Note: the PDK is modified. The flow below ran on IHP SG13G2 with a modified .lib file, in which the cells' delays, pin capacitances and power were randomly rescaled. The results are therefore not those of the original IHP SG13G2. The other PDK files (.lef, .gds, wire RC) are unchanged.

File: config.mk
export PLATFORM = ihp-sg13g2
export DESIGN_NAME = writeback_register_file
export DESIGN_NICKNAME = d
export VERILOG_FILES = /design/src/rtl/writeback_register_file.sv
export SDC_FILE = /design/constraint.sdc
export NUM_CORES = 2
export LEC_CHECK = 0
export ABC_AREA = 1
export BUFFER_PORTS_ARGS = -buffer_cell sg13g2_buf_2
export CORE_ASPECT_RATIO = 0.9
export CORE_UTILIZATION = 45
export CTS_BUF_LIST = sg13g2_buf_8
export CTS_CLUSTER_DIAMETER = 150
export DETAILED_ROUTE_END_ITERATION = 7
export HOLD_SLACK_MARGIN = 0.06
export LIB_FILES = /design/modified/sg13g2_stdcell_typ_1p20V_25C.lib
export PLACE_DENSITY = 0.67
export SLEW_MARGIN = 10
export SYNTH_ARGS = -nofsm -noshare
export SYNTH_HDL_FRONTEND = slang
export SYNTH_SLANG_ARGS = --single-unit
File: constraint.sdc
create_clock -name clock -period 2.1 [get_ports clock]
set_input_delay 0.315 -clock clock [delete_from_list [all_inputs] [get_ports clock]]
set_output_delay 0.315 -clock clock [all_outputs]
set_load 0.05 [all_outputs]
File: src/rtl/writeback_register_file.sv
`default_nettype none
// ============================================================================
// Module   : writeback_register_file
// Brief    : 32x32 register file fed by the MEM/WB writeback stage, with a
//            commit counter. Optional same-cycle write-to-read bypass when
//            REGFILE_WRITE_BYPASS_EN is defined.
// Revision : 1.0
// ============================================================================
module writeback_register_file #(
  parameter logic [31:0] RESET_VALUE = 32'h00000000
) (
  input  logic        clock,
  input  logic        reset,
  input  logic        wb_reg_write,
  input  logic        wb_mem_to_reg,
  input  logic [31:0] wb_data_memory,
  input  logic [31:0] wb_alu_result,
  input  logic [4:0]  wb_rt_rd,
  input  logic [4:0]  id_rs,
  input  logic [4:0]  id_rt,
  output logic [31:0] id_rs_data,
  output logic [31:0] id_rt_data,
  output logic [31:0] wb_write_data,
  output logic [31:0] wb_write_count
);

  // Register 0 is hardwired to zero, so only 1..31 are stored.
  logic [31:0] r_regs [1:31];
  logic [31:0] r_write_count;
  logic        w_commit;
  logic [31:0] w_rs_data;
  logic [31:0] w_rt_data;

  assign wb_write_data = wb_mem_to_reg ? wb_data_memory : wb_alu_result;
  assign w_commit      = wb_reg_write && (wb_rt_rd != 5'd0);

  always_ff @(posedge clock or negedge reset) begin
    if (!reset) begin
      for (int i = 1; i < 32; i++) begin
        r_regs[i] <= RESET_VALUE;
      end
      r_write_count <= 32'd0;
    end else if (w_commit) begin
      r_regs[wb_rt_rd] <= wb_write_data;
      r_write_count    <= r_write_count + 32'd1;
    end
  end

  always_comb begin
    w_rs_data = 32'd0;
    w_rt_data = 32'd0;
    if (id_rs != 5'd0) begin
      w_rs_data = r_regs[id_rs];
    end
    if (id_rt != 5'd0) begin
      w_rt_data = r_regs[id_rt];
    end
`ifdef REGFILE_WRITE_BYPASS_EN
    // w_commit already excludes index 0; reset gates bypass off during reset.
    if (w_commit && reset && (id_rs == wb_rt_rd)) begin
      w_rs_data = wb_write_data;
    end
    if (w_commit && reset && (id_rt == wb_rt_rd)) begin
      w_rt_data = wb_write_data;
    end
`else
`endif
  end

  assign id_rs_data     = w_rs_data;
  assign id_rt_data     = w_rt_data;
  assign wb_write_count = r_write_count;

endmodule
`default_nettype wire
File: ihp-sg13g2_excerpts/config.mk
# Excerpt of ihp-sg13g2/config.mk
# A value set with ?= is a default, which the design's own settings replace.
export DONT_USE_CELLS += \
sg13g2_lgcp_1 \
sg13g2_sighold \
sg13g2_slgcp_1 \
sg13g2_dfrbp_2
export MIN_ROUTING_LAYER    ?= Metal2
export MAX_ROUTING_LAYER    ?= Metal5
File: ihp-sg13g2_excerpts/tech.lef
# Excerpt of ihp-sg13g2/lef/sg13g2_tech.lef
LAYER Metal2
  TYPE ROUTING ;
  DIRECTION VERTICAL ;
  PITCH 0.48 ;
  WIDTH 0.20 ;
END Metal2
LAYER Metal3
  TYPE ROUTING ;
  DIRECTION HORIZONTAL ;
  PITCH 0.42 ;
  WIDTH 0.20 ;
END Metal3
LAYER Metal4
  TYPE ROUTING ;
  DIRECTION VERTICAL ;
  PITCH 0.48 ;
  WIDTH 0.20 ;
END Metal4
LAYER Metal5
  TYPE ROUTING ;
  DIRECTION HORIZONTAL ;
  PITCH 0.42 ;
  WIDTH 0.20 ;
END Metal5
# Excerpt of ihp-sg13g2/lef/sg13g2_stdcell.lef
SITE CoreSite
  CLASS CORE ;
  SIZE 0.48 BY 3.78 ;
END CoreSite
File: ihp-sg13g2_excerpts/setRC.tcl
# Excerpt of ihp-sg13g2/setRC.tcl
# kohm/um and pF/um, for estimates until the routed wires are extracted.
set_layer_rc -layer Metal2 -resistance 2.53519E-03 -capacitance 1.69121E-04
set_layer_rc -layer Metal3 -resistance 1.54329E-03 -capacitance 1.82832E-04
set_layer_rc -layer Metal4 -resistance 6.31424E-04 -capacitance 1.66454E-04
set_layer_rc -layer Metal5 -resistance 6.84051E-04 -capacitance 8.57431E-05
set_wire_rc -signal -resistance 2.07259E-03 -capacitance 1.73072E-04
set_wire_rc -clock -resistance 2.48603E-03 -capacitance 1.44812E-04
File: ihp-sg13g2_excerpts/modified/cells.lib
/* modified .lib (not the original values) */
/* An excerpt, not the whole library; the values are the modified ones that the flow read. Cells:
   for some kinds of gate, the type with the most total area after synthesis. It also covers part of
   the worst setup path after layout. Some of that path's arcs have their delay table, with only the
   index points near the path's slews and loads. Of an arc's conditions, only those that set its
   delay on the path are kept. Further tables are examples, with their first few index points only.
   Other cells, attributes and tables are omitted. */
/* /design/modified/sg13g2_stdcell_typ_1p20V_25C.lib (modified) */
library (sg13g2_stdcell_typ_1p20V_25C) {
  delay_model : table_lookup;
  capacitive_load_unit (1,pf);
  leakage_power_unit : "1pW";
  time_unit : "1ns";
  voltage_unit : "1V";
  input_threshold_pct_fall : 50;
  input_threshold_pct_rise : 50;
  nom_voltage : 1.2;
  output_threshold_pct_fall : 50;
  output_threshold_pct_rise : 50;
  slew_lower_threshold_pct_fall : 20;
  slew_lower_threshold_pct_rise : 20;
  slew_upper_threshold_pct_fall : 80;
  slew_upper_threshold_pct_rise : 80;
  power_lut_template (POWER_7x7ds1) {
    variable_1 : input_transition_time;
    variable_2 : total_output_net_capacitance;
  }
  lu_table_template (TIMING_DELAY_7x7ds1) {
    variable_1 : input_net_transition;
    variable_2 : total_output_net_capacitance;
  }
  power_lut_template (passive_POWER_7x1ds1) {
    variable_1 : input_transition_time;
  }
  cell (sg13g2_a21oi_1) {
    area : 9.072;
    cell_leakage_power : 99.595;
    pin (Y) {
      direction : "output";
      function : "!((A1*A2)+B1)";
      timing () {
        related_pin : "A1";
        timing_sense : negative_unate;
        timing_type : combinational;
        cell_fall (TIMING_DELAY_7x7ds1) {
          index_1 ("0.0186, 0.0966, 0.174");
          index_2 ("0.001, 0.0234, 0.039");
          values ( \
            "0.0244821, 0.0832517, 0.122948", \
            "0.0425522, 0.109298, 0.149352", \
            "0.0538571, 0.132206, 0.174489" \
          );
        }
      }
    }
    pin (A1) {
      direction : "input";
      capacitance : 0.0039181;
      rise_capacitance : 0.0038817;
      fall_capacitance : 0.0039545;
    }
    pin (A2) {
      direction : "input";
      capacitance : 0.00396434;
      rise_capacitance : 0.00402457;
      fall_capacitance : 0.00390411;
    }
    pin (B1) {
      direction : "input";
      capacitance : 0.00374178;
      rise_capacitance : 0.00383344;
      fall_capacitance : 0.00365013;
    }
  }
  cell (sg13g2_a22oi_1) {
    area : 10.8486;
    pin (Y) {
      direction : "output";
      function : "!((A1*A2)+(B1*B2))";
      timing () {
        related_pin : "B2";
        timing_sense : negative_unate;
        timing_type : combinational;
        when : "(A1 * !A2)";
        cell_rise (TIMING_DELAY_7x7ds1) {
          index_1 ("0.0186, 0.0966");
          index_2 ("0.001, 0.0234");
          values ( \
            "0.0303036, 0.112401", \
            "0.0475653, 0.134325" \
          );
        }
      }
    }
    pin (A1) {
      direction : "input";
      capacitance : 0.00403469;
      rise_capacitance : 0.00400474;
      fall_capacitance : 0.00406465;
    }
    pin (A2) {
      direction : "input";
      capacitance : 0.0040244;
      rise_capacitance : 0.00409118;
      fall_capacitance : 0.00395763;
    }
    pin (B1) {
      direction : "input";
      capacitance : 0.00394923;
      rise_capacitance : 0.00412757;
      fall_capacitance : 0.00377091;
    }
    pin (B2) {
      direction : "input";
      capacitance : 0.00392001;
      rise_capacitance : 0.00400243;
      fall_capacitance : 0.0038376;
    }
  }
  cell (sg13g2_and3_1) {
    area : 12.7008;
    cell_leakage_power : 108.53;
    pin (X) {
      direction : "output";
      function : "(A*B*C)";
      timing () {
        related_pin : "A";
        timing_sense : positive_unate;
        timing_type : combinational;
        cell_rise (TIMING_DELAY_7x7ds1) {
          index_1 ("0.0186, 0.0966");
          index_2 ("0.001, 0.0234, 0.039");
          values ( \
            "0.106981, 0.196955, 0.24927", \
            "0.144823, 0.235403, 0.288062" \
          );
        }
      }
    }
    pin (A) {
      direction : "input";
      capacitance : 0.00238358;
      rise_capacitance : 0.00237688;
      fall_capacitance : 0.00239026;
    }
    pin (B) {
      direction : "input";
      capacitance : 0.00236355;
      rise_capacitance : 0.00240314;
      fall_capacitance : 0.00232395;
    }
    pin (C) {
      direction : "input";
      capacitance : 0.00237113;
      rise_capacitance : 0.00242201;
      fall_capacitance : 0.00232025;
    }
  }
  cell (sg13g2_buf_1) {
    area : 7.2576;
    cell_leakage_power : 88.2536;
    pin (X) {
      direction : "output";
      function : "A";
    }
    pin (A) {
      direction : "input";
      capacitance : 0.00255763;
      rise_capacitance : 0.00259078;
      fall_capacitance : 0.00252448;
    }
  }
  cell (sg13g2_buf_2) {
    area : 9.072;
    pin (X) {
      direction : "output";
      function : "A";
      timing () {
        related_pin : "A";
        timing_sense : positive_unate;
        timing_type : combinational;
        cell_fall (TIMING_DELAY_7x7ds1) {
          index_1 ("0.0186, 0.0966");
          index_2 ("0.0468, 0.078, 0.1296");
          values ( \
            "0.13605, 0.175054, 0.238855", \
            "0.177765, 0.216863, 0.280626" \
          );
        }
      }
    }
    pin (A) {
      direction : "input";
      capacitance : 0.00295976;
      rise_capacitance : 0.00300919;
      fall_capacitance : 0.00291034;
    }
  }
  cell (sg13g2_dfrbpq_1) {
    area : 48.9888;
    cell_leakage_power : 209.312;
    pin (Q) {
      direction : "output";
      function : "IQ";
      timing () {
        related_pin : "CLK";
        timing_sense : non_unate;
        timing_type : rising_edge;
        cell_rise (TIMING_DELAY_7x7ds1) {
          index_1 ("0.0186, 0.0966");
          index_2 ("0.001, 0.0234");
          values ( \
            "0.168817, 0.23928", \
            "0.209394, 0.280478" \
          );
        }
      }
    }
    pin (CLK) {
      direction : "input";
      capacitance : 0.00329592;
      rise_capacitance : 0.00353353;
      fall_capacitance : 0.00301871;
      internal_power () {
        rise_power (passive_POWER_7x1ds1) {
          index_1 ("0.0186, 0.0966");
          values ( \
            "0.0109363, 0.0105539" \
          );
        }
      }
    }
    pin (D) {
      direction : "input";
      capacitance : 0.00168935;
      rise_capacitance : 0.00167734;
      fall_capacitance : 0.00170137;
    }
    pin (RESET_B) {
      direction : "input";
      capacitance : 0.00605313;
      rise_capacitance : 0.00606494;
      fall_capacitance : 0.00604327;
    }
    ff (IQ,IQN) {
      clear : "RESET_B'";
      clocked_on : "CLK";
      next_state : "D";
    }
  }
  cell (sg13g2_inv_1) {
    area : 5.4432;
    cell_leakage_power : 26.4613;
    pin (Y) {
      direction : "output";
      function : "!(A)";
      timing () {
        related_pin : "A";
        timing_sense : negative_unate;
        timing_type : combinational;
        cell_rise (TIMING_DELAY_7x7ds1) {
          index_1 ("0.0186, 0.0966, 0.174");
          index_2 ("0.001, 0.0234, 0.039");
          values ( \
            "0.0205647, 0.0848969, 0.128137", \
            "0.0398334, 0.127379, 0.172342", \
            "0.0494593, 0.16103, 0.211237" \
          );
        }
      }
    }
    pin (A) {
      direction : "input";
      capacitance : 0.00321154;
      rise_capacitance : 0.0032695;
      fall_capacitance : 0.0031536;
    }
  }
  cell (sg13g2_mux2_1) {
    area : 18.144;
    cell_leakage_power : 98.5356;
    pin (X) {
      direction : "output";
      function : "(!S*A0)+(S*A1)";
      timing () {
        related_pin : "A0";
        timing_sense : positive_unate;
        timing_type : combinational;
        cell_rise (TIMING_DELAY_7x7ds1) {
          index_1 ("0.0186, 0.0966");
          index_2 ("0.001, 0.0234");
          values ( \
            "0.0894269, 0.169364", \
            "0.129626, 0.209939" \
          );
        }
      }
    }
    pin (A0) {
      direction : "input";
      capacitance : 0.0025303;
      rise_capacitance : 0.00256894;
      fall_capacitance : 0.00249165;
    }
    pin (A1) {
      direction : "input";
      capacitance : 0.002625;
      rise_capacitance : 0.00266348;
      fall_capacitance : 0.00258651;
    }
    pin (S) {
      direction : "input";
      capacitance : 0.00459578;
      rise_capacitance : 0.0046379;
      fall_capacitance : 0.00455367;
    }
  }
  cell (sg13g2_nand2_1) {
    area : 7.2576;
    cell_leakage_power : 39.8103;
    pin (Y) {
      direction : "output";
      function : "!(A*B)";
      timing () {
        related_pin : "A";
        timing_sense : negative_unate;
        timing_type : combinational;
        cell_rise (TIMING_DELAY_7x7ds1) {
          index_1 ("0.0186, 0.0966, 0.174");
          index_2 ("0.001, 0.0234");
          values ( \
            "0.0195375, 0.0746999", \
            "0.0375868, 0.111381", \
            "0.0465942, 0.140445" \
          );
        }
      }
      internal_power () {
        related_pin : "B";
        rise_power (POWER_7x7ds1) {
          index_1 ("0.0186, 0.0966");
          index_2 ("0.001, 0.0234");
          values ( \
            "0.00195651, 0.00210449", \
            "0.0018035, 0.00196796" \
          );
        }
      }
    }
    pin (A) {
      direction : "input";
      capacitance : 0.00337654;
      rise_capacitance : 0.00342534;
      fall_capacitance : 0.00332774;
    }
    pin (B) {
      direction : "input";
      capacitance : 0.0034844;
      rise_capacitance : 0.00362236;
      fall_capacitance : 0.00334643;
    }
  }
  cell (sg13g2_nor2_1) {
    area : 7.2576;
    cell_leakage_power : 45.6079;
    pin (Y) {
      direction : "output";
      function : "!(A+B)";
      timing () {
        related_pin : "A";
        timing_sense : negative_unate;
        timing_type : combinational;
        cell_rise (TIMING_DELAY_7x7ds1) {
          index_1 ("0.0966, 0.174");
          index_2 ("0.001, 0.0234");
          values ( \
            "0.0656106, 0.20404", \
            "0.078468, 0.231196" \
          );
        }
      }
    }
    pin (A) {
      direction : "input";
      capacitance : 0.00310149;
      rise_capacitance : 0.00307242;
      fall_capacitance : 0.00313056;
    }
    pin (B) {
      direction : "input";
      capacitance : 0.00297744;
      rise_capacitance : 0.00305263;
      fall_capacitance : 0.00290225;
    }
  }
  cell (sg13g2_o21ai_1) {
    area : 9.072;
    cell_leakage_power : 63.32;
    pin (Y) {
      direction : "output";
      function : "!((A1+A2)*B1)";
      timing () {
        related_pin : "A1";
        timing_sense : negative_unate;
        timing_type : combinational;
        cell_rise (TIMING_DELAY_7x7ds1) {
          index_1 ("0.0186, 0.0966");
          index_2 ("0.001, 0.0234");
          values ( \
            "0.0407733, 0.136412", \
            "0.0581625, 0.15618" \
          );
        }
      }
      internal_power () {
        related_pin : "B1";
        rise_power (POWER_7x7ds1) {
          index_1 ("0.0186, 0.0966, 0.174");
          index_2 ("0.001, 0.0234");
          values ( \
            "0.00248564, 0.00323941", \
            "0.00226054, 0.00289299", \
            "0.00247817, 0.00268068" \
          );
        }
      }
    }
    pin (A1) {
      direction : "input";
      capacitance : 0.00384357;
      rise_capacitance : 0.00394917;
      fall_capacitance : 0.00373797;
    }
    pin (A2) {
      direction : "input";
      capacitance : 0.00380828;
      rise_capacitance : 0.0040214;
      fall_capacitance : 0.00359517;
    }
    pin (B1) {
      direction : "input";
      capacitance : 0.00365898;
      rise_capacitance : 0.00376157;
      fall_capacitance : 0.00355639;
    }
  }
  cell (sg13g2_or3_1) {
    area : 12.7008;
    cell_leakage_power : 67.0577;
    pin (X) {
      direction : "output";
      function : "(A+B+C)";
      timing () {
        related_pin : "A";
        timing_sense : positive_unate;
        timing_type : combinational;
        cell_rise (TIMING_DELAY_7x7ds1) {
          index_1 ("0.0186, 0.0966");
          index_2 ("0.001, 0.0234");
          values ( \
            "0.0632653, 0.129553", \
            "0.103333, 0.170007" \
          );
        }
      }
    }
    pin (A) {
      direction : "input";
      capacitance : 0.00274988;
      rise_capacitance : 0.0027611;
      fall_capacitance : 0.00273868;
    }
    pin (B) {
      direction : "input";
      capacitance : 0.00267929;
      rise_capacitance : 0.00271824;
      fall_capacitance : 0.00264033;
    }
    pin (C) {
      direction : "input";
      capacitance : 0.00254726;
      rise_capacitance : 0.00264935;
      fall_capacitance : 0.00244519;
    }
  }
  cell (sg13g2_xnor2_1) {
    area : 14.5152;
    cell_leakage_power : 124.651;
    pin (Y) {
      direction : "output";
      function : "!(A^B)";
      timing () {
        related_pin : "A";
        timing_sense : non_unate;
        timing_type : combinational;
        cell_rise (TIMING_DELAY_7x7ds1) {
          index_1 ("0.0186, 0.0966, 0.174");
          index_2 ("0.001, 0.0234");
          values ( \
            "0.0353575, 0.12117", \
            "0.0532596, 0.142079", \
            "0.0643807, 0.160139" \
          );
        }
      }
    }
    pin (A) {
      direction : "input";
      capacitance : 0.00545314;
      rise_capacitance : 0.00548533;
      fall_capacitance : 0.00542094;
    }
    pin (B) {
      direction : "input";
      capacitance : 0.00493566;
      rise_capacitance : 0.00495632;
      fall_capacitance : 0.004915;
    }
  }
}
The following results are with the modified .lib, not the original.
The excerpt's cells in the synthesized netlist

Instances and area:

| cell             | number | area of all instances (um^2) |
|---|---|---|
| dfrbpq_1         | 1024   | 50164.5 |
| o21ai_1          | 2078   | 18851.6 |
| nand2_1          | 1275   | 9253.4 |
| a21oi_1          | 944    | 8564.0 |
| buf_1            | 772    | 5602.9 |
| inv_1            | 516    | 2808.7 |
| a22oi_1          | 103    | 1117.4 |
| mux2_1           | 28     | 508.0 |
| nor2_1           | 62     | 450.0 |
| xnor2_1          | 15     | 217.7 |
| and3_1           | 4      | 50.8 |
| buf_2            | 4      | 36.3 |
| or3_1            | 1      | 12.7 |
| other types (18) | 537    | 5548.4 |
| total            | 7363   | 103186.5 |

Worst setup path after layout, arc by arc

Loads are pin plus wire capacitance. Wire resistance can move a delay away from a plain table lookup.

Kind: input-to-output
Arrival at the input port: 0.3150 ns

Arc by arc:

| cell     | pins    | transitions  | wire delay to the input (ns) | slew at the input (ns) | load (pF) | cell delay (ns) | arrival at the output (ns) |
|---|---|---|---|---|---|---|---|
| buf_2    | A -> X  | fall -> fall | 0.0002                       | 0.0003                 | 0.0654    | 0.1465          | 0.4617 |
| nor2_1   | A -> Y  | fall -> rise | 0.0053                       | 0.1212                 | 0.0071    | 0.1084          | 0.5753 |
| buf_1    | A -> X  | rise -> rise | 0.0000                       | 0.0858                 | 0.0180    | 0.1425          | 0.7179 |
| buf_8    | A -> X  | rise -> rise | 0.0002                       | 0.0905                 | 0.1081    | 0.1447          | 0.8628 |
| buf_1    | A -> X  | rise -> rise | 0.0007                       | 0.0747                 | 0.0754    | 0.3132          | 1.1766 |
| a221oi_1 | A1 -> Y | rise -> fall | 0.0038                       | 0.3445                 | 0.0061    | 0.1140          | 1.2943 |
| a22oi_1  | B2 -> Y | fall -> rise | 0.0001                       | 0.0867                 | 0.0119    | 0.0871          | 1.3815 |
| a21oi_1  | A1 -> Y | rise -> fall | 0.0002                       | 0.0833                 | 0.0047    | 0.0503          | 1.4319 |
| a22oi_1  | A2 -> Y | fall -> rise | 0.0000                       | 0.0528                 | 0.0170    | 0.1048          | 1.5368 |
| buf_2    | A -> X  | rise -> rise | 0.0004                       | 0.1107                 | 0.0544    | 0.1993          | 1.7364 |

Data arrival time: 1.7372 ns
Data required time: 1.7850 ns
Slack: 0.0478 ns

The following results are with the modified .lib, not the original.
==> run_results.csv <==
group,metric,value,unit
global_route,globalRouteTotalUtil,14.95,%
sta,setup_viol,0,
critical_path,crit_path_max_incr_delay,0.31,ns
drt,route.detailed.drc,0,
layout,nets,8582,
global_route,antenna_found_initial,3,
sta,tightest_slew,0.5654,ns
place,dp_cells,8311,
yosys,ys_seq_area_share,48.62,%
layout,instances_no_fill,8502,
sta,hold_viol,0,
critical_path,r2r-end,"wb_write_count[27]",
floorplan,die_w,539.8,µm
critical_path,crit_cells,10,
drt,postRouteWirelength,316.2,mm
critical_path,worstPathArrival,1.74,ns
power_and_ir_drop,p_int,44630,µW
sta,max_slew_margin,77.45,%
drt,wl_per_cell,37.19,µm
layout,syn_to_final_growth,15.33,%
drt,detail-route-antenna-nets,0,
cts,cts_setup_buffers,0,
critical_path,rr_startpoint,"wb_write_count[7]",
yosys,synth.avg_cell_area,14.01,µm²
global_route,grt_pass1_wl,451.6,mm
floorplan,dieHeight,489.3,µm
floorplan,tap_cells,0,
cts,clockBufferDepth,4,
place,io_buffers,210,
power_and_ir_drop,power.leakage,3.567,µW
power_and_ir_drop,p_seq_share,57.1,%
layout,drive_above_1_share,11.43,%
yosys,synth.most_common_cell,"o21ai_1",
critical_path,path_cells,"buf_2 -> nor2_1 -> buf_1 -> buf_8 -> buf_1 -> a221oi_1 -> a22oi_1 -> a21oi_1 -> a22oi_1 -> buf_2",
cts,cts_buffers,178,
floorplan,row_count,119,
cts,path_clk_slew,0.04,ns
yosys,synth_top_area_share,48.62,%
critical_path,endpoint,"id_rt_data[30]",
power_and_ir_drop,p_comb_share,16.8,%
drt,drt_pre_antenna_iters,5,
yosys,synth_flop_cell,"dfrbpq_1",
yosys,synth_seq_cells,1024,
sta,period_minus_slack,2.052,ns
power_and_ir_drop,p_clk_share,26.1,%
sta,fmax,487.3,MHz
worst_hold_path,worstHoldStart,"wb_reg_write",
critical_path,reg2reg_depth,10,
place,place.gp.congestion,0.5957,
critical_path,crit_type,"primary input to output port",
power_and_ir_drop,total_power,58410,µW
yosys,synthTopCellsByArea,"dfrbpq_1 (49%), o21ai_1 (18%), nand2_1 (9.0%)",
floorplan,initial_utilization,45.47,%
power_and_ir_drop,switching_share,23.58,%
yosys,synthCells,7363,
sta,post-route-period-util,97.72,%
critical_path,start_kind,"primary input",
power_and_ir_drop,power_switching,13770,µW
place,dp_hpwl,247.8,mm
cts,cts_tree,"done",
floorplan,io_pins,211,
yosys,synthTopCellsByCount,"o21ai_1 (2078), nand2_1 (1275), dfrbpq_1 (1024)",
cts,clock_latency,0.56,ns
yosys,synth.cell_area,103200,µm²
global_route,first_global_vias,57245,
job,max-cap-violations,0,
outcome,violations,"fanout limit",
floorplan,coreArea,226900,µm²
critical_path,startpoint,"id_rt[0]",
layout,multi_input_area,44460,µm²
critical_path,r2r_slack,0.33,ns
drt,drt_iter0_markers,5395,
floorplan,die_area,264100,µm²
sta,fin_skew,0.004054,ns
critical_path,cp_top_family,"buffers and inverters",
critical_path,endpoint_kind,"output port",
drt,num_vias,60539,
layout,fillers,12972,
sta,rsz0062_at_grt,"yes",
power_and_ir_drop,vdd_ir_drop_max,0.01764,V
power_and_ir_drop,p_per_area,490.8,nW/µm²
worst_hold_path,hp-class,"primary input to flop",
layout,seqCellArea,50170,µm²
sta,slew_viol_final,0,
yosys,ys_types,31,
global_route,grt_max_degree,17,
outcome,run_status,"complete, but fails checks",
critical_path,worstPathRequired,1.78,ns
critical_path,path_buf_inv,5,
critical_path,cp_slowest_cell,"buf_1",
cts,cts_sinks,1024,
yosys,yosysTopAreaCell,"dfrbpq_1",
cts,cts-root-buf,"buf_8",
sta,drv_fanout,1,
yosys,syn_nets,7446,
global_route,grt-ovfl-total,0,
critical_path,path_max_fanout,8,
cts,htree_levels,5,
yosys,ys_warn_count,1,
drt,via_per_inst,7.121,
## tightest hold or removal path, delay by kind of cell
| kind | cells | cell delay (ns) |
|---|---|---|
| AOI/OAI and AO/OA | 1 | 0.05 |
| xor gates and xnor gates | 1 | 0.04 |
| and+or+nand+nor | 2 | 0.12 |
| buffers and inverters | 2 | 0.16 |
## worst min-delay path by stage
stage                                    end  slack (ns)  depth (start not counted)
after floorplan                  r_regs[102]        0.27                          2
after global placement    wb_write_count[31]        0.27                          1
after detailed placement  wb_write_count[31]        0.27                          1
after CTS                        r_regs[731]        0.06                          3
after global routing             r_regs[131]        0.08                          4
final                     wb_write_count[12]        0.17                          6
## registers in the layout (all words and copies together), names as in the netlist
signal,count
r_regs,992
wb_write_count,32
## stage by stage
step | util, % | hold WS (ns) | setup WS, ns | TNS, ns | area, µm²
floorplan | - | 0.2672 | 0.2533 | 0 | 103200
global placement | 50.20 | 0.2665 | -0.07084 | -0.3230 | 113900
detailed placement | 50.21 | 0.2700 | -0.3477 | -3.862 | 113900
CTS | 52.19 | 0.06250 | 0.0007933 | 0 | 118400
global route | 52.45 | 0.07551 | -0.01064 | -0.01863 | 119000
finish | 52.45 | 0.1693 | 0.04783 | 0 | 119000
## layout by cell type (no fill, tap or decap), drive strengths merged, types with 9 or more instances in the layout
| cell | n |
|---|---|
| a21o | 49 |
| a21oi | 945 |
| a221oi | 45 |
| a22oi | 103 |
| buf | 1908 |
| dfrbpq | 1024 |
| inv | 521 |
| mux2 | 28 |
| nand2 | 1276 |
| nand2b | 143 |
| nand3 | 185 |
| nand4 | 31 |
| nor2 | 62 |
| nor2b | 29 |
| nor3 | 28 |
| nor4 | 9 |
| o21ai | 2078 |
| xnor2 | 15 |
## metal layers
layer | vias up | wire length (µm) | part of all wire (%) | GRT usage [%]
Metal1 | 28142 | - | - | -
Metal2 | 28928 | 131900 | 42 | 31.88
Metal3 | 3339 | 155700 | 49 | 26.77
Metal4 | 130 | 26200 | 8.3 | 1.252
Metal5 | - | 2413 | 0.76 | 0.2840
## what timing repair did
item | in CTS | in global routing
resized for setup | 28 | 123
endpoints found under the setup margin | 41 | 61
endpoints found under the hold margin | 7 | 1
pin swaps | 1 | 12
hold buffers | 7 | 1
## final cells by class
| cell class | instances | area share (%) |
|---|---|---|
| clock buffers | 179 | 3.548 |
| repair buffers | 1737 | 14.52 |
| flip-flops and latches | 1024 | 42.15 |
| clock inverters | 3 | 0.02439 |
| inverters | 518 | 2.387 |
| diodes | 1 | 0.004574 |
| multi-input cells | 5040 | 37.36 |
## power by group through the flow
stage	logic, µW	clock network, µW	registers, µW
floorplan	6090	0	33000
global placement	9180	0	33500
detailed placement	9430	0	33500
CTS	9500	15100	33200
global route	10600	15900	33600
finish	9830	15200	33300
## cells by family (layout without fill, tap and decap cells)
family,Yosys count,in the layout,synth area share [%]
flops,1024,1024,48.62
compound gates,3220,3220,28.90
other cells,0,1,0
simple gates,1771,1771,13.35
xor+xnor,21,21,0.2954
buf+inv,1299,2437,8.347
mux,28,28,0.4923
Note: power is estimated with default switching activity, not from simulation.
